--- config.mk ---
export PLATFORM = asap7
export DESIGN_NAME = load_store_unit
export DESIGN_NICKNAME = d
export VERILOG_FILES = /design/src/rtl/load_store_unit.sv
export SDC_FILE = /design/constraint.sdc
export NUM_CORES = 1
export LEC_CHECK = 0
export ABC_AREA = 1
export BUFFER_PORTS_ARGS = -buffer_cell BUFx2_ASAP7_75t_R
export CORE_MARGIN = 1.2
export CORE_UTILIZATION = 57
export CORNER = TC
export DETAILED_ROUTE_END_ITERATION = 16
export PLACE_DENSITY = 0.88
export SYNTH_ARGS = -nofsm -noshare
export SYNTH_HDL_FRONTEND = slang
export SYNTH_SLANG_ARGS = --single-unit
--- constraint.sdc ---
# times in ps, capacitances in fF
create_clock -name clk -period 450 [get_ports clk]
set_clock_uncertainty 15 [all_clocks]
set_input_delay 67.5 -clock clk [delete_from_list [all_inputs] [get_ports clk]]
set_output_delay 67.5 -clock clk [all_outputs]
set_load 2 [all_outputs]
--- src/rtl/load_store_unit.sv ---
// load_store_unit
//   Moves one RV32I load or store between the core and a ready/valid data
//   memory. A request is latched in IDLE, checked for legality (funct3 and
//   alignment), then issued in REQUEST until mem_ready or the timeout, and
//   reported with a one-cycle DONE.
// Ports
//   clk, reset_n                 clock, synchronous active-low reset
//   lsu_start, lsu_store         request strobe (IDLE only), 1=store 0=load
//   funct3, lsu_address, rs2     access size/sign, byte address, store data
//   lsu_busy, lsu_done           not-IDLE flag, one-cycle completion pulse
//   lsu_error                    qualifies lsu_done: illegal, misaligned, timeout
//   load_value                   extended result of the last successful load
//   mem_req, mem_we, mem_address, mem_byte_en, mem_wdata   memory request
//   mem_rdata, mem_ready         memory response
module load_store_unit #(
  parameter int MEM_TIMEOUT = 15
) (
  input  logic        clk,
  input  logic        reset_n,
  input  logic        lsu_start,
  input  logic        lsu_store,
  input  logic [2:0]  funct3,
  input  logic [31:0] lsu_address,
  input  logic [31:0] rs2,
  output logic        lsu_busy,
  output logic        lsu_done,
  output logic        lsu_error,
  output logic [31:0] load_value,
  output logic        mem_req,
  output logic        mem_we,
  output logic [31:0] mem_address,
  output logic [3:0]  mem_byte_en,
  output logic [31:0] mem_wdata,
  input  logic [31:0] mem_rdata,
  input  logic        mem_ready
);

  localparam int CNT_W = (MEM_TIMEOUT > 1) ? $clog2(MEM_TIMEOUT) : 1;
  localparam logic [CNT_W-1:0] CNT_LAST = CNT_W'(MEM_TIMEOUT - 1);

  typedef enum logic [1:0] {IDLE, REQUEST, DONE} state_t;

  state_t            r_state;
  state_t            w_state_nxt;
  logic              r_store;
  logic [2:0]        r_funct3;
  logic [31:0]       r_addr;
  logic [31:0]       r_rs2;
  logic              r_err;
  logic [CNT_W-1:0]  r_cnt;
  logic [31:0]       r_load_value;
  logic              w_legal;
  logic              w_hs;
  logic              w_timeout;

  // funct3 legality plus natural alignment of the access
  function automatic logic is_legal(input logic st, input logic [2:0] f3,
                                    input logic [1:0] a);
    logic ok;
    case (f3)
      3'b000:  ok = 1'b1;
      3'b001:  ok = ~a[0];
      3'b010:  ok = (a == 2'b00);
      3'b100:  ok = ~st;
      3'b101:  ok = ~st & ~a[0];
      default: ok = 1'b0;
    endcase
    return ok;
  endfunction

  function automatic logic [3:0] byte_en(input logic [1:0] sz, input logic [1:0] a);
    logic [3:0] be;
    case (sz)
      2'b00:   be = 4'b0001 << a;
      2'b01:   be = 4'b0011 << {a[1], 1'b0};
      default: be = 4'b1111;
    endcase
    return be;
  endfunction

  // Store data is replicated across lanes so byte_en alone selects the target
  function automatic logic [31:0] store_data(input logic [1:0] sz, input logic [31:0] d);
    logic [31:0] wd;
    case (sz)
      2'b00:   wd = {4{d[7:0]}};
      2'b01:   wd = {2{d[15:0]}};
      default: wd = d;
    endcase
    return wd;
  endfunction

  function automatic logic [31:0] load_extract(input logic [2:0] f3, input logic [1:0] a,
                                               input logic [31:0] d);
    logic [31:0] sh;
    logic [31:0] v;
    sh = d >> {a, 3'b000};
    case (f3)
      3'b000:  v = {{24{sh[7]}}, sh[7:0]};
      3'b001:  v = {{16{sh[15]}}, sh[15:0]};
      3'b100:  v = {24'b0, sh[7:0]};
      3'b101:  v = {16'b0, sh[15:0]};
      default: v = d;
    endcase
    return v;
  endfunction

  always_comb begin
    w_state_nxt = r_state;
    w_hs        = 1'b0;
    w_timeout   = 1'b0;
    w_legal     = is_legal(lsu_store, funct3, lsu_address[1:0]);
    case (r_state)
      IDLE: begin
        if (lsu_start) w_state_nxt = w_legal ? REQUEST : DONE;
      end
      REQUEST: begin
        // a handshake on the final allowed cycle wins over the timeout
        w_hs      = mem_ready;
        w_timeout = ~mem_ready && (r_cnt == CNT_LAST);
        if (w_hs || w_timeout) w_state_nxt = DONE;
      end
      DONE:    w_state_nxt = IDLE;
      default: w_state_nxt = IDLE;
    endcase
  end

  always_ff @(posedge clk) begin
    if (!reset_n) begin
      r_state      <= IDLE;
      r_cnt        <= '0;
      r_err        <= 1'b0;
      r_load_value <= '0;
    end else begin
      r_state <= w_state_nxt;
      case (r_state)
        IDLE: begin
          if (lsu_start) begin
            r_err <= ~w_legal;
            r_cnt <= '0;
          end
        end
        REQUEST: begin
          r_cnt <= r_cnt + 1'b1;
          if (w_hs) begin
            r_err <= 1'b0;
            if (!r_store) r_load_value <= load_extract(r_funct3, r_addr[1:0], mem_rdata);
          end else if (w_timeout) begin
            r_err <= 1'b1;
          end
        end
        default: ;
      endcase
    end
  end

  // Request fields: captured once in IDLE, stable for the whole access
  always_ff @(posedge clk) begin
    if (r_state == IDLE && lsu_start) begin
      r_store  <= lsu_store;
      r_funct3 <= funct3;
      r_addr   <= lsu_address;
      r_rs2    <= rs2;
    end
  end

  assign lsu_busy    = (r_state != IDLE);
  assign lsu_done    = (r_state == DONE);
  assign lsu_error   = lsu_done & r_err;
  assign mem_req     = (r_state == REQUEST);
  assign mem_we      = mem_req & r_store;
  assign mem_address = mem_req ? {r_addr[31:2], 2'b00} : '0;
  assign mem_byte_en = mem_req ? byte_en(r_funct3[1:0], r_addr[1:0]) : '0;
  assign mem_wdata   = (mem_req & r_store) ? store_data(r_funct3[1:0], r_rs2) : '0;
  assign load_value  = r_load_value;

endmodule

==> run metrics, run 1 <==
final period demand of the worst path=434 ps; 1st-pass router iterations=2; CP Launch Type=flop; Congestion Overflow GR=0; share of cells above drive strength 1=0.389; Setup TNS Final=0 ps; multi-input logic area=44.3 sq um; largest net degree at the start of global routing=79; main combinational cell family by area after synthesis=compound AO/OA/AOI/OAI gates; residual DRC count=0; mean area per synthesized cell=0.119 sq um; number of warnings issued by yosys=1; sequential share of the synthesized area=0.374; clock sinks=107; pre-CTS setup slack=83.5 ps; worst hold path class=in -> reg; total core area=143 sq um; critical path peak fanout=18; Die W=14.5 um; Total GRT Usage=0.113; register area=31.2 sq um; Adder-Cell Fraction of Synth Area=0; Peak VDD IR=2.37 mV; Starting Density=0.583; row count=44; post-synthesis compound-gate area fraction=0.308; CP Capture Type=primary output; post-synthesis cell type count=26; area grow syn2layout=25.4%; Mapped Cells=699; IO Count=209; Worst-path clk slew=31 ps; dpl hpwl=1450 um; fin worst setup slack=16.5 ps; Antenna diodes=0; predominant post-synthesis flop cell=DFFHQNx1; Power Density=7190 mW/mm^2; H-tree Lvls=3; Worst EP required=368 ps; setup violators final=0; maxcap violations=0; remaining antenna violation count=0; fill cell count=725; Layout Nets=1041; Async S/R FF share, synth=0; routing usage on M4=0.0639; die height=14.5 um; Longest Clk Path Bufs=2; die area=210 sq um; area of the mapped netlist=83.4 sq um; GP Congestion=0.562; M3 Use GR=0.211; Post-Route WL=2010 um; worst-skew pair later-pin latency=68 ps; CTS root buffer=BUFx4; P_leak=93.3 nW; first-pass GRT wire length=3020 um; Final period util=0.963; status=finished clean; average wire per standard cell=1.95 um; final hold vios=0; Max Clk Rate=2.31 GHz; CP Class=reg -> out; PortBufs=206; vias in the first global route=6170; GRT Max-Usage Layer=M2; CP arrival=351 ps; Avg Vias per Cell=6.53; relative slew slack=0.270; routed via count=6724; number of CTS-inserted buffers=9; Slew @ Worst Pin=234 ps; Initial DRC Count=122; CTS tree=done; synthesized flop and latch total=107; final slew viol count=0; grt M2 use=0.229; post-synthesis simple-gate area fraction=0.223; XOR/XNOR Fraction of Synth Area=0; RSZ-0062 raised after global routing=no
[path summary, 6_finish.rpt]
check	start	to	slack (ps)	cells past startpoint
max	r_funct3[1]$_DFFE_PP_	mem_byte_en[1]	16	5
min	rs2[27]	r_rs2[27]$_DFFE_PP_	3	2
max reg2reg	r_state[0]$_SDFFE_PN0P_	load_value[10]$_SDFFE_PN0P_	70	6
min reg2reg	load_value[5]$_SDFFE_PN0P_	load_value[5]$_SDFFE_PN0P_	50	2
[sequential cells by signal, indices dropped and copies added (netlist names)]
signal and flops:
load_value 32, r_addr 32, r_cnt 4, r_err 1, r_funct3 3, r_rs2 32, r_state 2, r_store 1
[cell families after synthesis]
| group | Yosys count |
|---|---|
| compound gates | 251 |
| simple gates | 206 |
| buf+inv | 134 |
| flops | 107 |
| other cells | 1 |
[Yosys cell counts, types with 6 or more instances]
library cell | count | area share
OAI21x1 | 23 | 0.032
AND2x2 | 24 | 0.025
INVx1 | 82 | 0.043
NOR2x1 | 141 | 0.15
AO21x1 | 118 | 0.12
OAI22x1 | 14 | 0.024
AOI21x1 | 57 | 0.080
DFFHQNx1 | 107 | 0.37
BUFx3 | 6 | 0.0063
OA21x2 | 38 | 0.046
BUFx2 | 38 | 0.033
NAND2x1 | 20 | 0.021
OR3x1 | 8 | 0.0084
[per-stage QoR]
| stage | power [mW] | hold slack (ps) | cell area (sq um) | std cells | util |
|---|---|---|---|---|---|
| 2_1_floorplan | 0.535 | 47.9 | 83.5 | 700 | - |
| 4_1_cts | 0.745 | 0.00633 | 103 | 1002 | 0.717 |
| 5_1_grt | 0.773 | -0.649 | 105 | 1030 | 0.731 |
| 3_5_place_dp | 0.565 | 51.2 | 97.8 | 954 | 0.684 |
| 3_3_place_gp | 0.563 | 51.1 | 97.8 | 954 | 0.684 |
| 6_report | 0.752 | 2.97 | 105 | 1030 | 0.731 |
[layout by cell type, fill, tap and decap left out, types with 3 or more instances in the layout]
| cell type | Yosys | final |
|---|---|---|
| AND2x2 | 24 | 24 |
| AO21x1 | 118 | 118 |
| AOI21x1 | 57 | 57 |
| BUFx2 | 38 | 267 |
| BUFx3 | 6 | 6 |
| BUFx4 | 0 | 9 |
| DFFHQNx1 | 107 | 106 |
| INVx1 | 82 | 82 |
| INVx2 | 4 | 4 |
| INVx3 | 1 | 3 |
| NAND2x1 | 20 | 20 |
| NOR2x1 | 141 | 141 |
| NOR2x2 | 4 | 4 |
| OA21x2 | 38 | 38 |
| OAI21x1 | 23 | 23 |
| OAI22x1 | 14 | 14 |
| OR3x1 | 8 | 8 |
[where the power goes]
part | internal [mW] | total [mW] | switching (mW)
Combinational | 0.0909 | 0.207 | 0.116
Clock | 0.0900 | 0.186 | 0.0964
Sequential | 0.325 | 0.358 | 0.0330
Total | 0.506 | 0.752 | 0.246
[what timing repair did]
| item | 4_1_cts | 5_1_grt |
|---|---|---|
| setup buffers | 0 | 0 |
| gates resized for setup | 0 | 0 |
| hold buffers | 32 | 28 |
| endpoints found under the hold margin | 32 | 28 |
[final cells by class]
| type | count | share of cell area |
|---|---|---|
| Timing Repair Buffer | 273 | 0.192 |
| Clock buffer | 13 | 0.0190 |
| Inverter | 87 | 0.0372 |
| Sequential cell | 107 | 0.298 |
| Tap cell | 88 | 0.0245 |
| Multi-Input combinational cell | 457 | 0.424 |
| Tie cell | 2 | 0.000836 |
| Clock inverter | 3 | 0.00446 |
[critical path: stages, from the launching register on]
cell      delay, ps
DFFHQNx2         88
INVx2            49
NOR2x1           55
AO21x1           45
AOI21x1          17
BUFx2            26
[per-layer routing]
| metal | routed length (um) | vias to the layer above |
|---|---|---|
| M1 | - | 2718 |
| M5 | 118 | 2 |
| M7 | 0 | - |
| M4 | 279 | 111 |
| M6 | 0 | 0 |
| M2 | 682 | 3414 |
| M3 | 932 | 479 |
No activity file was read; power rests on OpenSTA's default activity.
==> run 2: changes to the inputs <==
--- a/config.mk
+++ b/config.mk
@@ -7,11 +7,12 @@
 export LEC_CHECK = 0
 export ABC_AREA = 1
 export BUFFER_PORTS_ARGS = -buffer_cell BUFx2_ASAP7_75t_R
-export CORE_MARGIN = 1.2
+export CORE_MARGIN = 1
 export CORE_UTILIZATION = 57
 export CORNER = TC
 export DETAILED_ROUTE_END_ITERATION = 16
 export PLACE_DENSITY = 0.88
+export SKIP_CTS_REPAIR_TIMING = 1
 export SYNTH_ARGS = -nofsm -noshare
 export SYNTH_HDL_FRONTEND = slang
 export SYNTH_SLANG_ARGS = --single-unit
==> constraint.sdc (replaced) <==
# times in ps, capacitances in fF
create_clock -name clk -period 450 [get_ports clk]
set_clock_uncertainty 15 [all_clocks]
set_input_delay 90 -clock clk [delete_from_list [all_inputs] [get_ports clk]]
set_output_delay 90 -clock clk [all_outputs]
set_load 2 [all_outputs]
==> run 2 against run 1 <==
Effect of this change:
- utilization down 3.0 points
- final area down 4.2%
- critical path depth up 1
- first-iteration DRC count up 56%
- non-clock buffer count down 58
- global-route usage down 0.13 points
- largest power group unchanged
- sequential power about the same
- clock power down 15%
- critical path type unchanged
==> run metrics, run 2 (synthesis gave the netlist of run 1 again) <==
status=finished clean; largest net degree at the start of global routing=78; Antenna diodes=0; remaining antenna violation count=0; total core area=143 sq um; final period demand of the worst path=435 ps; Power Density=7130 mW/mm^2; IO Count=209; first-pass GRT wire length=2840 um; CP arrival=330 ps; setup violators final=0; dpl hpwl=1400 um; final hold vios=0; CTS root buffer=BUFx4; placed cell count=955; P_leak=89.2 nW; 1st-pass router iterations=4; CP Class=reg -> out; relative slew slack=0.249; Total GRT Usage=0.111; maxcap violations=0; final std cells w/o fill=973; CP Capture Type=primary output; RSZ-0062 raised after global routing=no; area grow syn2layout=20.2%; die area=199 sq um; fin worst setup slack=15.1 ps; Congestion Overflow GR=0; share of cells above drive strength 1=0.350; Die W=14.1 um; row count=44; fill cell count=800; number of CTS-inserted buffers=9; clock sinks=107; commonest non-fill, non-tap cell in the layout=BUFx2; Post-Route WL=1820 um; Worst-path clk slew=32 ps; vias in the first global route=6035; Worst EP required=345 ps; Longest Clk Path Bufs=2; die height=14.1 um; PortBufs=206; critical path peak fanout=13; routed via count=6313; H-tree Lvls=3; Avg Vias per Cell=6.49; most frequent cells in the layout=BUFx2, NOR2x1, AO21x1; CP Launch Type=flop; Max Clk Rate=2.30 GHz; GP Congestion=0.581; Slew @ Worst Pin=240 ps; pre-CTS setup slack=57.2 ps; average wire per standard cell=1.87 um; CTS tree=done; final slew viol count=0; worst hold path class=in -> reg; worst-skew pair later-pin latency=68 ps; Layout Nets=984; Starting Density=0.583; post-layout util=0.701; residual DRC count=0; Initial DRC Count=190; Final period util=0.967; Peak VDD IR=2.10 mV
==> run 2: changes by cell type in the layout (fill, tap and decap cells not counted), sizes merged <==
cell and delta:
NOR2 +1, BUF -60, INV +2
==> run 2: per-layer routing <==
layer,up-vias,global-route usage,wire [um],share of wire
M7,-,0,0,0
M1,2605,-,-,-
M5,0,0.0435,100,0.055
M6,0,0,0,0
M2,3198,0.225,616,0.34
M4,113,0.0631,261,0.14
M3,397,0.215,843,0.46
==> run 2: worst paths after layout <==
path / startpoint / slack, ps / to / depth (start not counted)
worst max-delay path: r_state[0]$_SDFFE_PN0P_ / 15 / mem_wdata[16] / 6
worst min-delay path: rs2[21] / 23 / r_rs2[21]$_DFFE_PP_ / 2
worst max register to register: r_state[0]$_SDFFE_PN0P_ / 96 / load_value[12]$_SDFFE_PN0P_ / 6
worst min register to register: load_value[0]$_SDFFE_PN0P_ / 50 / load_value[0]$_SDFFE_PN0P_ / 2
==> run 2: worst max-delay path: stages, from the launching register on <==
cell	delay (ps)
DFFHQNx1	75
INVx2	22
NAND2x2	50
NOR2x2	29
BUFx3	32
AND2x2	26
BUFx2	21
==> run 2: layout make-up <==
class	instances	area (sq um)	area share
Clock buffer	11	1.24	0.0124
Clock inverter	5	0.744	0.00742
Inverter	87	3.89	0.0388
Multi-Input combinational cell	458	44.5	0.444
Sequential cell	107	31.2	0.311
Tap cell	88	2.57	0.0256
Tie cell	2	0.0875	0.000872
Timing Repair Buffer	215	16.0	0.159
==> run 2: through the flow <==
step / total power [mW] / hold WS (ps) / TNS, ps / instance area, sq um
6_report: 0.715 / 22.7 / 0 / 100
5_1_grt: 0.736 / 17.8 / 0 / 100
4_1_cts: 0.715 / 20.5 / -178 / 99.9
2_1_floorplan: 0.535 / 47.9 / 0 / 83.5
3_5_place_dp: 0.566 / 51.2 / 0 / 97.9
3_3_place_gp: 0.564 / 51.0 / 0 / 97.9
==> run 2: power by group <==
group	switching (mW)	internal [mW]
sequential	0.0306	0.325
combinational	0.115	0.0850
clock	0.102	0.0572
total	0.248	0.467
==> run 3: changes to the inputs <==
--- a/config.mk
+++ b/config.mk
@@ -11,7 +11,7 @@
 export CORE_UTILIZATION = 57
 export CORNER = TC
 export DETAILED_ROUTE_END_ITERATION = 16
-export PLACE_DENSITY = 0.88
+export PLACE_DENSITY_LB_ADDON = 0.1
 export SKIP_CTS_REPAIR_TIMING = 1
 export SYNTH_ARGS = -nofsm -noshare
 export SYNTH_HDL_FRONTEND = slang
==> run 3 against run 2 <==
Effect of this change:
- die area stayed put
- via count increased by 3.0%
- first-iteration DRC count down 31%
- highest routed layer unchanged
- non-clock buffer count up 12
- maximum frequency up 0.47%
- count of clock-buffer cells in the layout is 3 higher
- cell count up 1.2%
- sequential power about the same
- clock power up 23%
- critical path type unchanged
- global-route usage is 0.12 points higher
==> run metrics, run 3 (synthesis gave the netlist of run 1 again) <==
status=finished clean; crit-path max cell delay=75 ps; fill cell count=751; largest net degree at the start of global routing=67; 1st-pass router iterations=3; first-pass GRT wire length=2880 um; maxcap violations=0; CP Cell Sequence=INVx2 > NAND2x2 > BUFx6f > INVx1 > BUFx2; final period demand of the worst path=433 ps; H-tree Lvls=3; residual DRC count=0; design area=102 sq um; Slew @ Worst Pin=240 ps; CTS tree=done; Die W=14.1 um; placed cell count=958; setup violators final=0; Initial DRC Count=132; die area=199 sq um; vias in the first global route=6272; register area=31.2 sq um; Antenna diodes=0; number of CTS-inserted buffers=9; worst-skew pair later-pin latency=68 ps; Post-Route WL=1860 um; Worst EP required=345 ps; post-layout util=0.711; Peak VDD IR=2.31 mV; Worst-path clk slew=32 ps; Top Family by Delay on Critical Path=buffers and inverters; commonest non-fill, non-tap cell in the layout=BUFx2; Avg Vias per Cell=6.60; routed via count=6503; pre-CTS setup slack=48.8 ps; P_leak=92.3 nW; die height=14.1 um; Seq pwr share=0.472; CP Capture Type=primary output; total core area=143 sq um; CTS root buffer=BUFx4; switching power=0.244 mW; row count=44; critical path peak fanout=27; Tot Pwr=0.755 mW; Layout Nets=996; most frequent cells in the layout=BUFx2, NOR2x1, AO21x1; relative slew slack=0.252; PortBufs=206; average wire per standard cell=1.88 um; Pint=0.511 mW; dpl cell area=98.3 sq um; CP arrival=328 ps; IO Count=209; combinational share of power=0.269; Longest Clk Path Bufs=2; Net Sw Frac=0.323; multi-input logic area=44.5 sq um; Total GRT Usage=0.112; Congestion Overflow GR=0; Final period util=0.962; final slew viol count=0; CP max-delay cell=DFFHQNx1; Starting Density=0.583; remaining antenna violation count=0; clock share of power=0.259; area grow syn2layout=21.9%; clock sinks=107; hold slack=22.8 ps; CP Buf/Inv Count=4; Power Density=7420 mW/mm^2; dpl hpwl=1430 um; final hold vios=0; share of cells above drive strength 1=0.358; RSZ-0062 raised after global routing=no; GP Congestion=0.587; Setup TNS Final=0 ps; CP Class=reg -> out; final std cells w/o fill=985; fin worst setup slack=17.1 ps; worst hold path class=in -> reg; CP Launch Type=flop; Max Clk Rate=2.31 GHz
==> run 3: area by class of cell <==
class | instances | share of cell area
tie cells | 2 | 0.000860
clock inverters | 2 | 0.00215
inverters | 87 | 0.0383
multi-input cells | 458 | 0.437
repair buffers | 227 | 0.167
flip-flops and latches | 107 | 0.307
well taps | 88 | 0.0252
clock buffers | 14 | 0.0215
==> run 3: path summary, 6_finish.rpt <==
check	from	endpoint	slack (ps)	cells past startpoint
worst max-delay path	r_state[0]$_SDFFE_PN0P_	mem_req	17	5
worst min-delay path	lsu_address[6]	r_addr[6]$_DFFE_PP_	23	2
worst max register to register	r_state[0]$_SDFFE_PN0P_	load_value[13]$_SDFFE_PN0P_	66	7
worst min register to register	load_value[0]$_SDFFE_PN0P_	load_value[0]$_SDFFE_PN0P_	50	2
==> run 3: layer usage <==
metal	vias up	track usage	wire (um)
M1	2629	-	-
M4	125	0.0514	213
M5	0	0.0553	131
M3	407	0.221	878
M2	3342	0.224	632
M6	0	0	0
M7	-	0	0
==> run 3: power by group through the flow <==
stage	Clock, mW	Sequential, mW	Combinational, mW
final	0.195	0.356	0.203
after detailed placement	0	0.368	0.201
after CTS	0.197	0.356	0.202
after global routing	0.204	0.359	0.213
after floorplan	0	0.362	0.174
after global placement	0	0.367	0.199
